[config.mk]
export PLATFORM = ihp-sg13g2
export DESIGN_NAME = dest_decode_scoreboard
export DESIGN_NICKNAME = d
export VERILOG_FILES = /design/src/rtl/cpu_pkg.sv /design/src/rtl/onehot_decoder.sv /design/src/rtl/dest_decode_scoreboard.sv
export SDC_FILE = /design/constraint.sdc
export NUM_CORES = 1
export LEC_CHECK = 0
export ABC_CLOCK_PERIOD_IN_PS = 3900
export BUFFER_PORTS_ARGS = -buffer_cell sg13g2_buf_2
export CAP_MARGIN = 10
export CORE_MARGIN = 24
export CORE_UTILIZATION = 54
export CTS_CLUSTER_SIZE = 4
export DETAILED_ROUTE_END_ITERATION = 12
export MAX_ROUTING_LAYER = Metal4
export PLACE_DENSITY = 0.77
export SYNTH_ARGS = -nofsm -noshare
export SYNTH_HDL_FRONTEND = slang
export SYNTH_SLANG_ARGS = --single-unit
[constraint.sdc]
create_clock -name clk -period 3.9 [get_ports clk]
set_input_delay 0.78 -clock clk [delete_from_list [all_inputs] [get_ports clk]]
set_output_delay 0.78 -clock clk [all_outputs]
set_load 0.01 [all_outputs]
[src/rtl/cpu_pkg.sv]
// Shared register-file sizing and the reference one-hot decode used by the
// destination decoder and scoreboard.
package cpu_pkg;

  localparam int REG_SEL_W = 4;
  localparam int NUM_REGS  = 1 << REG_SEL_W;

  function automatic logic [NUM_REGS-1:0] onehot_dec(input logic [REG_SEL_W-1:0] sel);
    onehot_dec      = '0;
    onehot_dec[sel] = 1'b1;
  endfunction

endpackage

[src/rtl/onehot_decoder.sv]
// Combinational SEL_W-to-2^SEL_W one-hot decoder with enable and optional
// hard-wired zero register.
module onehot_decoder
  import cpu_pkg::*;
#(
  parameter int SEL_W    = REG_SEL_W,
  parameter bit ZERO_REG = 1'b1,
  localparam int NUM_OUT = 1 << SEL_W
) (
  input  logic [SEL_W-1:0]   sel,
  input  logic               en,
  output logic [NUM_OUT-1:0] onehot
);

  logic [NUM_OUT-1:0] raw;

  generate
    if (SEL_W == REG_SEL_W) begin : g_pkg
      assign raw = onehot_dec(sel);
    end else begin : g_gen
      for (genvar gi = 0; gi < NUM_OUT; gi++) begin : g_bit
        assign raw[gi] = (sel == SEL_W'(gi));
      end
    end
  endgenerate

  // The enable gates the whole word so a stale select can never leak through.
  always_comb begin
    onehot = en ? raw : '0;
    if (ZERO_REG) onehot[0] = 1'b0;
  end

endmodule

[src/rtl/dest_decode_scoreboard.sv]
// Destination decoder plus register busy scoreboard: tracks in-flight writes,
// raises stall on RAW/WAW hazards and drives the register-file write enable.
module dest_decode_scoreboard
  import cpu_pkg::*;
#(
  parameter int SEL_W    = REG_SEL_W,
  parameter bit ZERO_REG = 1'b1,
  parameter bit OUT_REG  = 1'b1,
  localparam int NUM_OUT = 1 << SEL_W
) (
  input  logic               clk,
  input  logic               reset,
  input  logic               issue_en,
  input  logic [SEL_W-1:0]   issue_sel,
  input  logic               rd_a_en,
  input  logic [SEL_W-1:0]   rd_a_sel,
  input  logic               rd_b_en,
  input  logic [SEL_W-1:0]   rd_b_sel,
  input  logic               wb_en,
  input  logic [SEL_W-1:0]   wb_sel,
  output logic               issue_ack,
  output logic               stall,
  output logic [NUM_OUT-1:0] wb_onehot,
  output logic [NUM_OUT-1:0] busy,
  output logic [SEL_W:0]     pending_cnt
);

  logic [NUM_OUT-1:0] busy_q, busy_d;
  logic [SEL_W:0]     pending_cnt_q, pending_cnt_d;
  logic [NUM_OUT-1:0] set_m, clr_m;
  logic               busy_a, busy_b, busy_i;

  // A writeback landing this cycle retires the register, so it no longer blocks.
  assign busy_a = busy_q[rd_a_sel]  & ~(wb_en & (wb_sel == rd_a_sel));
  assign busy_b = busy_q[rd_b_sel]  & ~(wb_en & (wb_sel == rd_b_sel));
  assign busy_i = busy_q[issue_sel] & ~(wb_en & (wb_sel == issue_sel));

  assign stall     = (rd_a_en & busy_a) | (rd_b_en & busy_b) | (issue_en & busy_i);
  assign issue_ack = issue_en & ~stall;

  onehot_decoder #(.SEL_W(SEL_W), .ZERO_REG(ZERO_REG)) u_issue_dec (
    .sel    (issue_sel),
    .en     (issue_ack),
    .onehot (set_m)
  );

  onehot_decoder #(.SEL_W(SEL_W), .ZERO_REG(ZERO_REG)) u_wb_dec (
    .sel    (wb_sel),
    .en     (wb_en),
    .onehot (clr_m)
  );

  always_comb begin
    busy_d        = (busy_q & ~clr_m) | set_m;
    pending_cnt_d = '0;
    for (int i = 0; i < NUM_OUT; i++) begin
      pending_cnt_d = pending_cnt_d + (SEL_W + 1)'(busy_d[i]);
    end
  end

  always_ff @(posedge clk) begin
    if (reset) begin
      busy_q        <= '0;
      pending_cnt_q <= '0;
    end else begin
      busy_q        <= busy_d;
      pending_cnt_q <= pending_cnt_d;
    end
  end

  generate
    if (OUT_REG) begin : g_wb_reg
      logic [NUM_OUT-1:0] wb_onehot_q;
      always_ff @(posedge clk) begin
        if (reset) wb_onehot_q <= '0;
        else       wb_onehot_q <= clr_m;
      end
      assign wb_onehot = wb_onehot_q;
    end else begin : g_wb_comb
      assign wb_onehot = clr_m;
    end
  endgenerate

  assign busy        = busy_q;
  assign pending_cnt = pending_cnt_q;

endmodule

==> metrics.txt, run 1 <==
share of post-route cells with drive strength above 1 15.9%; num tapcells 0; Final Critical Period 3.48 ns; PwrDens 140 mW/mm2; Clock transition at path regs 0.04 ns; GPL Wtd Cong between 0.6 and 0.7; first-pass GRT wire length 17,400 um; max-fanout violation count 0; Clock Skew 0.00512 ns; Port-buffer cells 57; Peak VDD IR about 0.0014 V; die area 0.0203 mm2; Hold Path Depth 2; Metal3 wire length 5100 um; WP buf/inv 2; Die X 142 um; Mean Syn Cell Area 14.8 um2; R2R Setup Slk 1.01 ns; setup TNS 0 ns; Final ANT Viol Nets 0; Post-CTS Hold Buffers 0; WL final 11,200 um; via count between 2,000 and 3,000; GRT Total Usage between 10% and 20%; max-slew violations 0; commonest non-fill, non-tap cells in the layout 57 x buf_2, 35 x o21ai_1, 34 x dfrbpq_1, 34 x tiehi, 32 x nor2_1; Clk pwr share 22.6%; total grt overflow 0; most common cell after layout, fill and taps aside buf_2; P_int 0.623 mW; worst-path cell chain buf_2, buf_1, mux2_1, mux4_1, and4_1, a221oi_1, nand3_1, o21ai_1, xnor2_1, xnor2_1, xnor2_1, o21ai_1, and2_1, o21ai_1, nand2_1, mux2_1; CTS tree built; crit path DAT 3.60 ns; worst slew pin tran 0.389 ns; final net count roughly 450; Post CTS Setup Buffer Count 0; crit path launch type primary input; final core occ 65.9%; DRT Metal2 WL 5480 um; # clock sinks 34; Crit Path Max Fanout 6; Metal4 WL post-DR 613 um; critical path type primary input to register; starting density of the core 56.5%; CP Data Required Time 4.02 ns; # diodes 0; unrepaired setup endpoints after global routing false; area leader, netlist dfrbpq_1; htree depth 3; Reg power frac 61.8%; via/cell ratio 6.13; Unique masters post-synth 32; final hold vios 0; Residual DRC 0; Syn Inst Count 326; I/O pin cnt 61; status finished clean; sw frac 20.6%; cell family with most CP delay compound AO/OA/AOI/OAI gates; Logic pwr share 15.6%; Layout area overhead 16.8%; largest net degree at the start of global routing 9; vias in the first global route 2,619; CP Capture Type register; die height about 140 um; Routed WL per cell 26.1 um; Leakage 205 nW; filler cell count between 400 and 500; Min-Delay Endpoint busy[3]; top cell type's share of synthesized area 34.6%; Clock Path Buffers 2; final setup violation count 0; initial antenna violation count 0; DRT iter0 DRCs 196; core area 0.00853 mm2; First-pass DRT Iterations 4; NetSw 0.162 mW; DPL Wire Length roughly 9000 um; slowest cell on the critical path o21ai_1; max incr delay on CP 0.35 ns; FF-to-FF path depth 14; # resized after CTS 0; Final Cycle Share 89.3%; Worst-Skew Late Latency 0.23 ns; yosys warns 1; Critical R2R Launch busy[6]; # rows 24; Seq cells post-synth 34; Hold Path Class register to register; reg2reg end pending_cnt[2]; Seq/Total Area, Yosys 34.6%; post-route cell area 0.00563 mm2; total CTS buffers 9; clock root cell buf_4; top post-synthesis cells by area dfrbpq_1 35%, o21ai_1 6.6%, mux4_1 5.5%; # Max-Cap Violations 0; Max Clk Rate 287 MHz; min-delay src busy[3]; Area after DPL ~0.0055 mm2; cell area after synthesis 0.00482 mm2; relative slew slack 84.5%
## per-layer routing
layer	part of all wire (%)	track usage (%)
Metal2	49	19.2
Metal5	0	-
Metal4	5.5	0.231
Metal3	46	12.3
## worst max path at each step
stage / start / cells after the start / end
3_3_place_gp: rd_b_sel[0] / 17 / pending_cnt[2]
2_1_floorplan: issue_sel[1] / 16 / pending_cnt[2]
4_1_cts: rd_b_sel[0] / 17 / pending_cnt[2]
5_1_grt: rd_b_sel[0] / 17 / pending_cnt[2]
6_report: rd_b_sel[0] / 16 / pending_cnt[2]
3_5_place_dp: rd_b_sel[0] / 17 / pending_cnt[2]
## tightest hold or removal path: cells and delay by family, from the launching register on
family | cells | cell delay [ns]
flip-flops | 1 | 0.24
AO/OA/AOI/OAI | 2 | 0.14
## power by group through the flow
stage	clock [mW]	combinational (mW)	sequential, mW
final	0.178	0.122	0.485
after global placement	0	0.119	0.491
after floorplan	0	0.0879	0.492
after global routing	0.200	0.135	0.485
after CTS	0.181	0.121	0.485
after detailed placement	0	0.121	0.491
## cell families (layout without fill, tap and decap cells)
group	count (synthesis)	count (layout)	share of synthesized area [%]
AND/OR/NAND/NOR	147	147	26.8
AO/OA/AOI/OAI	66	66	13.6
flip-flops	34	34	34.6
buffers and inverters	29	96	5.80
XOR/XNOR	27	27	8.13
multiplexers	21	21	10.8
other	2	37	0.301
## registers in the layout, indices dropped and copies added, names as in the netlist
register and cells:
wb_onehot 15, pending_cnt 4, busy 15
## cell type report
class / count / area [um2] / share of cell area (%)
timing repair buffer: 69 / 604 / 10.7
clock buffer: 9 / 131 / 2.32
clock inverter: 6 / 32.7 / 0.580
multi-input combinational: 261 / 2860 / 50.8
tie: 37 / 269 / 4.77
sequential: 34 / 1670 / 29.6
inverter: 12 / 65.3 / 1.16
## metrics by stage
| step | setup WS [ns] | power, mW | hold slack, ns | cells |
|---|---|---|---|---|
| 5_1_grt | 0.194 | 0.820 | 0.439 | 428 |
| 3_5_place_dp | 0.253 | 0.612 | 0.389 | 413 |
| 2_1_floorplan | 0.745 | 0.579 | 0.355 | 361 |
| 4_1_cts | 0.485 | 0.787 | 0.402 | 428 |
| 3_3_place_gp | 0.341 | 0.610 | 0.397 | 413 |
| 6_report | 0.416 | 0.785 | 0.418 | 428 |
## synth_stat cells
| cell | number |
|---|---|
| buf_16 | 2 |
| xnor2_1 | 17 |
| and4_1 | 2 |
| nor2b_1 | 5 |
| nand2_1 | 29 |
| mux2_1 | 14 |
| o21ai_1 | 35 |
| mux4_1 | 7 |
| nor4_2 | 1 |
| a21o_1 | 2 |
| a221oi_1 | 7 |
| dfrbpq_1 | 34 |
| tielo | 1 |
| a21oi_1 | 16 |
| nand2b_1 | 13 |
| inv_1 | 12 |
| or3_1 | 2 |
| and3_1 | 3 |
| tiehi | 1 |
| nand3_1 | 6 |
| nand2b_2 | 1 |
| nand4_1 | 7 |
| nor4_1 | 5 |
| buf_1 | 10 |
| nor3_1 | 20 |
| a22oi_1 | 6 |
| buf_2 | 4 |
| buf_4 | 1 |
| xor2_1 | 10 |
| nor2_1 | 32 |
| and2_1 | 15 |
| or2_1 | 6 |
No activity file was read; power rests on OpenSTA's default activity.
==> run 2, diff against run 1 <==
- CAP_MARGIN: 10 -> not set
- CORE_ASPECT_RATIO: not set -> 1.5
- PLACE_DENSITY: 0.77 -> 0.76
- SYNTH_HIERARCHICAL: not set -> 1
==> metrics.txt, run 2 <==
relative slew slack 85.9%; status finished clean; most numerous cell in the Yosys netlist nor2_1; Residual DRC 0; FF/Latch Area 0.00181 mm2; commonest non-fill, non-tap cells in the layout 60 x buf_2, 55 x nor2_1, 37 x dfrbpq_1, 37 x tiehi, 31 x inv_1; filler cell count around 500; Mean Syn Cell Area 15.2 um2; # diodes 0; Seq/Total Area, Yosys 34.5%; Routed WL per cell 24.3 um; DRT iter0 DRCs 176; largest net degree at the start of global routing 9; cell area after synthesis 0.00525 mm2; I/O pin cnt a little over 60; First-pass DRT Iterations 4; total grt overflow 0; critical path type primary input to register; crit path DAT approximately 3.7 ns; most common cell after layout, fill and taps aside buf_2; area leader, netlist dfrbpq_1; max-slew violations 0; Final ANT Viol Nets 0; top cell type's share of synthesized area between 30 and 40%; worst slew pin tran 0.353 ns; Final Cycle Share 93.1%; P_int 0.686 mW; placed insts 445; CTS tree built; die height 169 um; yosys warns 5; Synth top cells by count 55 x nor2_1, 37 x dfrbpq_1, 28 x inv_1; setup TNS 0 ns; clock root cell buf_4; num tapcells 0; Metal4 WL post-DR between 800 and 900 um; Reg power frac between 60% and 70%; Clock Path Buffers 2; Max Clk Rate 275 MHz; crit path launch type primary input; DPL Wire Length ~9000 um; top post-synthesis cells by area dfrbpq_1 35%, mux4_1 11%, nor2_1 7.6%; core area ~0.0094 mm2; Post-CTS Hold Buffers 0; Die X 129 um; Unique masters post-synth 36; final net count ~480; Crit Path Max Fanout 6; Port-buffer cells 60; final hold vios 0; GRT Total Usage 9.90%; via/cell ratio 6.02; Post CTS Setup Buffer Count 0; vias in the first global route 2,668; Peak VDD IR slightly below 0.001 V; unrepaired setup endpoints after global routing false; Leakage 225 nW; Metal3 wire length around 4200 um; GPL Wtd Cong 0.619; DRT Metal2 WL roughly 6100 um; final setup violation count 0; Main synth FF type dfrbpq_1; WL final between 10,000 and 15,000 um; Final Critical Period 3.63 ns; first-pass GRT wire length 17,100 um; PwrDens 139 mW/mm2; Hold Path Class register to register; starting density of the core around 56%; Syn Inst Count approximately 350; htree depth 3; final core occ 66.1%; share of post-route cells with drive strength above 1 18.6%; Layout area overhead 18.3%; non-filler cells, final 457; # Max-Cap Violations 0; # resized after CTS 0; Worst-Skew Late Latency 0.22 ns; Clock transition at path regs approximately 0.040 ns; initial antenna violation count 0; Clk pwr share approximately 20%; die area about 0.022 mm2; area of the multi-input gates 0.00317 mm2; max-fanout violation count 0; CP Capture Type register; sw frac 20.2%; total CTS buffers 9; via count 2,749; Logic pwr share 18.1%; # rows 31; # clock sinks 37; Seq cells post-synth 37; CP Data Required Time between 4 and 5 ns; NetSw between 0.15 and 0.2 mW; Clock Skew 0.00782 ns
## run 2: cell count changes after synthesis, sizes merged, moves of 7 or more
cell,change
a21oi,+7
o21ai,-20
and2,-8
inv,+16
nand3,+9
nand2,-15
mux4,+8
nor2,+23
a21o,+9
mux2,-13
## run 2: worst max-delay path: stages
cell	delay [ns]
buf_2	0.12
mux4_1	0.25
mux4_1	0.19
nand3_1	0.05
and2_1	0.10
and3_1	0.19
nand3_1	0.22
nor2_1	0.14
inv_1	0.10
a221oi_1	0.21
o21ai_1	0.20
and2_1	0.14
xor2_1	0.13
o21ai_1	0.23
nand3_1	0.13
a221oi_1	0.16
nand4_1	0.17
and3_1	0.12
mux2_1	0.10
## run 2: path summary, 6_finish.rpt
kind | startpoint | endpoint | slack, ns | cells past startpoint
worst max-delay path | rd_b_sel[0] | pending_cnt[2] | 0.27 | 19
worst min-delay path | busy[11] | busy[11] | 0.44 | 2
worst max register to register | busy[15] | pending_cnt[2] | 0.71 | 18
worst min register to register | busy[11] | busy[11] | 0.44 | 2
## run 2: cell families (layout without fill, tap and decap cells)
logic type / Yosys count / count (layout) / share of synthesized area [%]
AO/OA/AOI/OAI: 66 / 66 / 14.0
flip-flops: 37 / 37 / 34.5
XOR/XNOR: 30 / 30 / 8.29
multiplexers: 16 / 16 / 11.2
AND/OR/NAND/NOR: 155 / 155 / 26.8
other: 3 / 39 / 0.415
buffers and inverters: 39 / 114 / 4.70
## run 2: per-layer routing
layer   global-route usage (%)  vias up  share of wire [%]
Metal4                   0.635        0                8.0
Metal5                       -        -                  0
Metal3                    9.48      113                 38
Metal1                       -     1444                  -
Metal2                    19.7     1192                 54
## run 2: cell type report
type	count	share of cell area (%)
repair buffers	74	10.4
clock buffers	9	2.10
clock inverters	3	0.263
flip-flops and latches	37	29.2
inverters	28	2.45
tie cells	39	4.56
multi-input cells	267	51.1
## run 2: metrics by stage
step	worst slack [ns]	instance area [um2]	hold slack, ns	total power [mW]
2_1_floorplan	0.295	5510	0.359	0.649
3_3_place_gp	0.181	6070	0.424	0.691
3_5_place_dp	0.0777	6070	0.424	0.694
4_1_cts	0.304	6210	0.435	0.867
5_1_grt	0.0643	6210	0.461	0.897
6_report	0.268	6210	0.440	0.861
## run 2: power by group through the flow
stage | sequential, mW | clock, mW | combinational [mW]
after global placement | 0.539 | 0 | 0.152
after floorplan | 0.540 | 0 | 0.109
final | 0.533 | 0.172 | 0.156
after global routing | 0.533 | 0.192 | 0.172
after CTS | 0.533 | 0.179 | 0.156
after detailed placement | 0.539 | 0 | 0.155
==> run 3, diff against run 2 <==
- ABC_CLOCK_PERIOD_IN_PS: 3900 -> 4400
- PLACE_DENSITY: 0.76 -> 0.84
- clock period: 3.9 -> 4.4 ns (I/O delays scaled with it)
==> metrics.txt, run 3 (synthesized netlist as in run 2, its figures left out) <==
DRT iter0 DRCs 253; vias in the first global route 2,749; htree depth 3; cell family with most CP delay simple AND/OR/NAND/NOR gates; Peak VDD IR 0.00106 V; # rows 31; max-fanout violation count 0; P_int 0.607 mW; max incr delay on CP 0.24 ns; worst slew pin tran between 0.3 and 0.4 ns; GRT Total Usage roughly a tenth; non-filler cells, final 456; WP buf/inv 4; R2R Setup Slk 1.14 ns; total CTS buffers 9; Residual DRC 0; Max Clk Rate 263 MHz; die area 0.0217 mm2; Final ANT Viol Nets 0; clock root cell buf_4; CP Data Required Time 4.51 ns; placed insts 444; largest net degree at the start of global routing 9; Metal4 Use GR less than 1%; final hold vios 0; Layout area overhead 18.1%; die height 169 um; Metal3 Use GR between 8 and 9%; setup TNS 0 ns; unrepaired setup endpoints after global routing false; Clock transition at path regs about 0.04 ns; Final Critical Period 3.80 ns; Clock Skew 0.0151 ns; I/O pin cnt between 60 and 70; grt peak-use layer Metal2; worst-path cell chain buf_2, buf_1, xor2_1, nor3_1, nand3_1, nand3_1, and2_1, and3_1, nand3b_1, nor2_1, inv_1, a221oi_1, or3_1, nand4_1, o21ai_1, buf_1, xnor2_1, o21ai_1, a221oi_1, nand4_1, and3_1, mux2_1; num tapcells 0; max-slew violations 0; first-pass GRT wire length 18,100 um; Reg power frac 61.4%; Final Cycle Share approximately 86%; Die X around 130 um; status finished clean; First-pass DRT Iterations 4; via count around 2,900; commonest non-fill, non-tap cells in the layout 60 x buf_2, 55 x nor2_1, 37 x dfrbpq_1, 37 x tiehi, 31 x inv_1; GR Layer Usage Metal2 21.8%; initial antenna violation count 0; final setup violation count 0; Post-CTS Hold Buffers 0; Crit Path Max Fanout 8; # resized after CTS 0; critical path type primary input to register; Clk pwr share 20.6%; crit path launch type primary input; total grt overflow 0; # Max-Cap Violations 0; DPL Wire Length 9520 um; Post CTS Setup Buffer Count 0; CTS tree built; PwrDens 124 mW/mm2; core area 0.00939 mm2; WL final about 11,000 um; # diodes 0; Hold Path Class register to register; Worst-Skew Late Latency 0.23 ns; slowest cell on the critical path nand3b_1; Port-buffer cells 60; Clock Path Buffers 2; Routed WL per cell around 25 um; share of post-route cells with drive strength above 1 18.6%; NetSw 0.162 mW; Leakage 223 nW; via/cell ratio around 6.3; GPL Wtd Cong 0.642; sw frac about a fifth; CP Capture Type register; final net count 477; relative slew slack 87.5%; # clock sinks 37; most common cell after layout, fill and taps aside buf_2; filler cell count 510; Logic pwr share between 10% and 20%; crit path DAT 3.91 ns; starting density of the core roughly 56%
[run 3: cell types whose count changed in the layout (fill, tap and decap cells not counted), sizes merged]
cell,before,now
buf,83,82
[run 3: final cells by class]
cell class | count | area [um2] | share of cell area (%)
Clock buffer | 9 | 131 | 2.11
Sequential cell | 37 | 1810 | 29.2
Tie cell | 39 | 283 | 4.56
Timing Repair Buffer | 73 | 639 | 10.3
Clock inverter | 3 | 16.3 | 0.263
Multi-Input combinational cell | 267 | 3170 | 51.1
Inverter | 28 | 152 | 2.46
[run 3: path summary, 6_finish.rpt]
path / to / depth (start not counted) / from
worst max register to register: pending_cnt[2] / 19 / busy[9]
worst max-delay path: pending_cnt[2] / 22 / wb_sel[1]
worst min-delay path: busy[11] / 2 / busy[11]
worst min register to register: busy[11] / 2 / busy[11]
[run 3: tightest hold or removal path, stage by stage, from the launching register on]
cell and delay, ns:
dfrbpq_1 0.25, nand2b_2 0.08, a21oi_1 0.06
[run 3: metal layers]
metal / wire length [um] / part of all wire [%]
Metal2: 6570 / 57
Metal5: 0 / 0
Metal4: 896 / 7.8
Metal3: 4020 / 35
[run 3: stage by stage]
| stage | power (mW) | util [%] | instance area (um2) | worst slack [ns] | hold WS [ns] |
|---|---|---|---|---|---|
| after floorplan | 0.575 | - | 5510 | 0.695 | 0.359 |
| after global placement | 0.610 | 64.5 | 6060 | 0.574 | 0.419 |
| after detailed placement | 0.614 | 64.5 | 6060 | 0.450 | 0.418 |
| after CTS | 0.773 | 66.1 | 6210 | 0.677 | 0.428 |
| after global routing | 0.803 | 66.1 | 6210 | 0.369 | 0.454 |
| final | 0.769 | 66.1 | 6210 | 0.595 | 0.429 |
[run 3: power by group through the flow]
stage,Sequential (mW),Clock (mW),Combinational (mW)
finish,0.472,0.158,0.139
global route,0.472,0.179,0.153
CTS,0.472,0.164,0.137
detailed placement,0.478,0,0.137
global placement,0.477,0,0.133
floorplan,0.478,0,0.0970
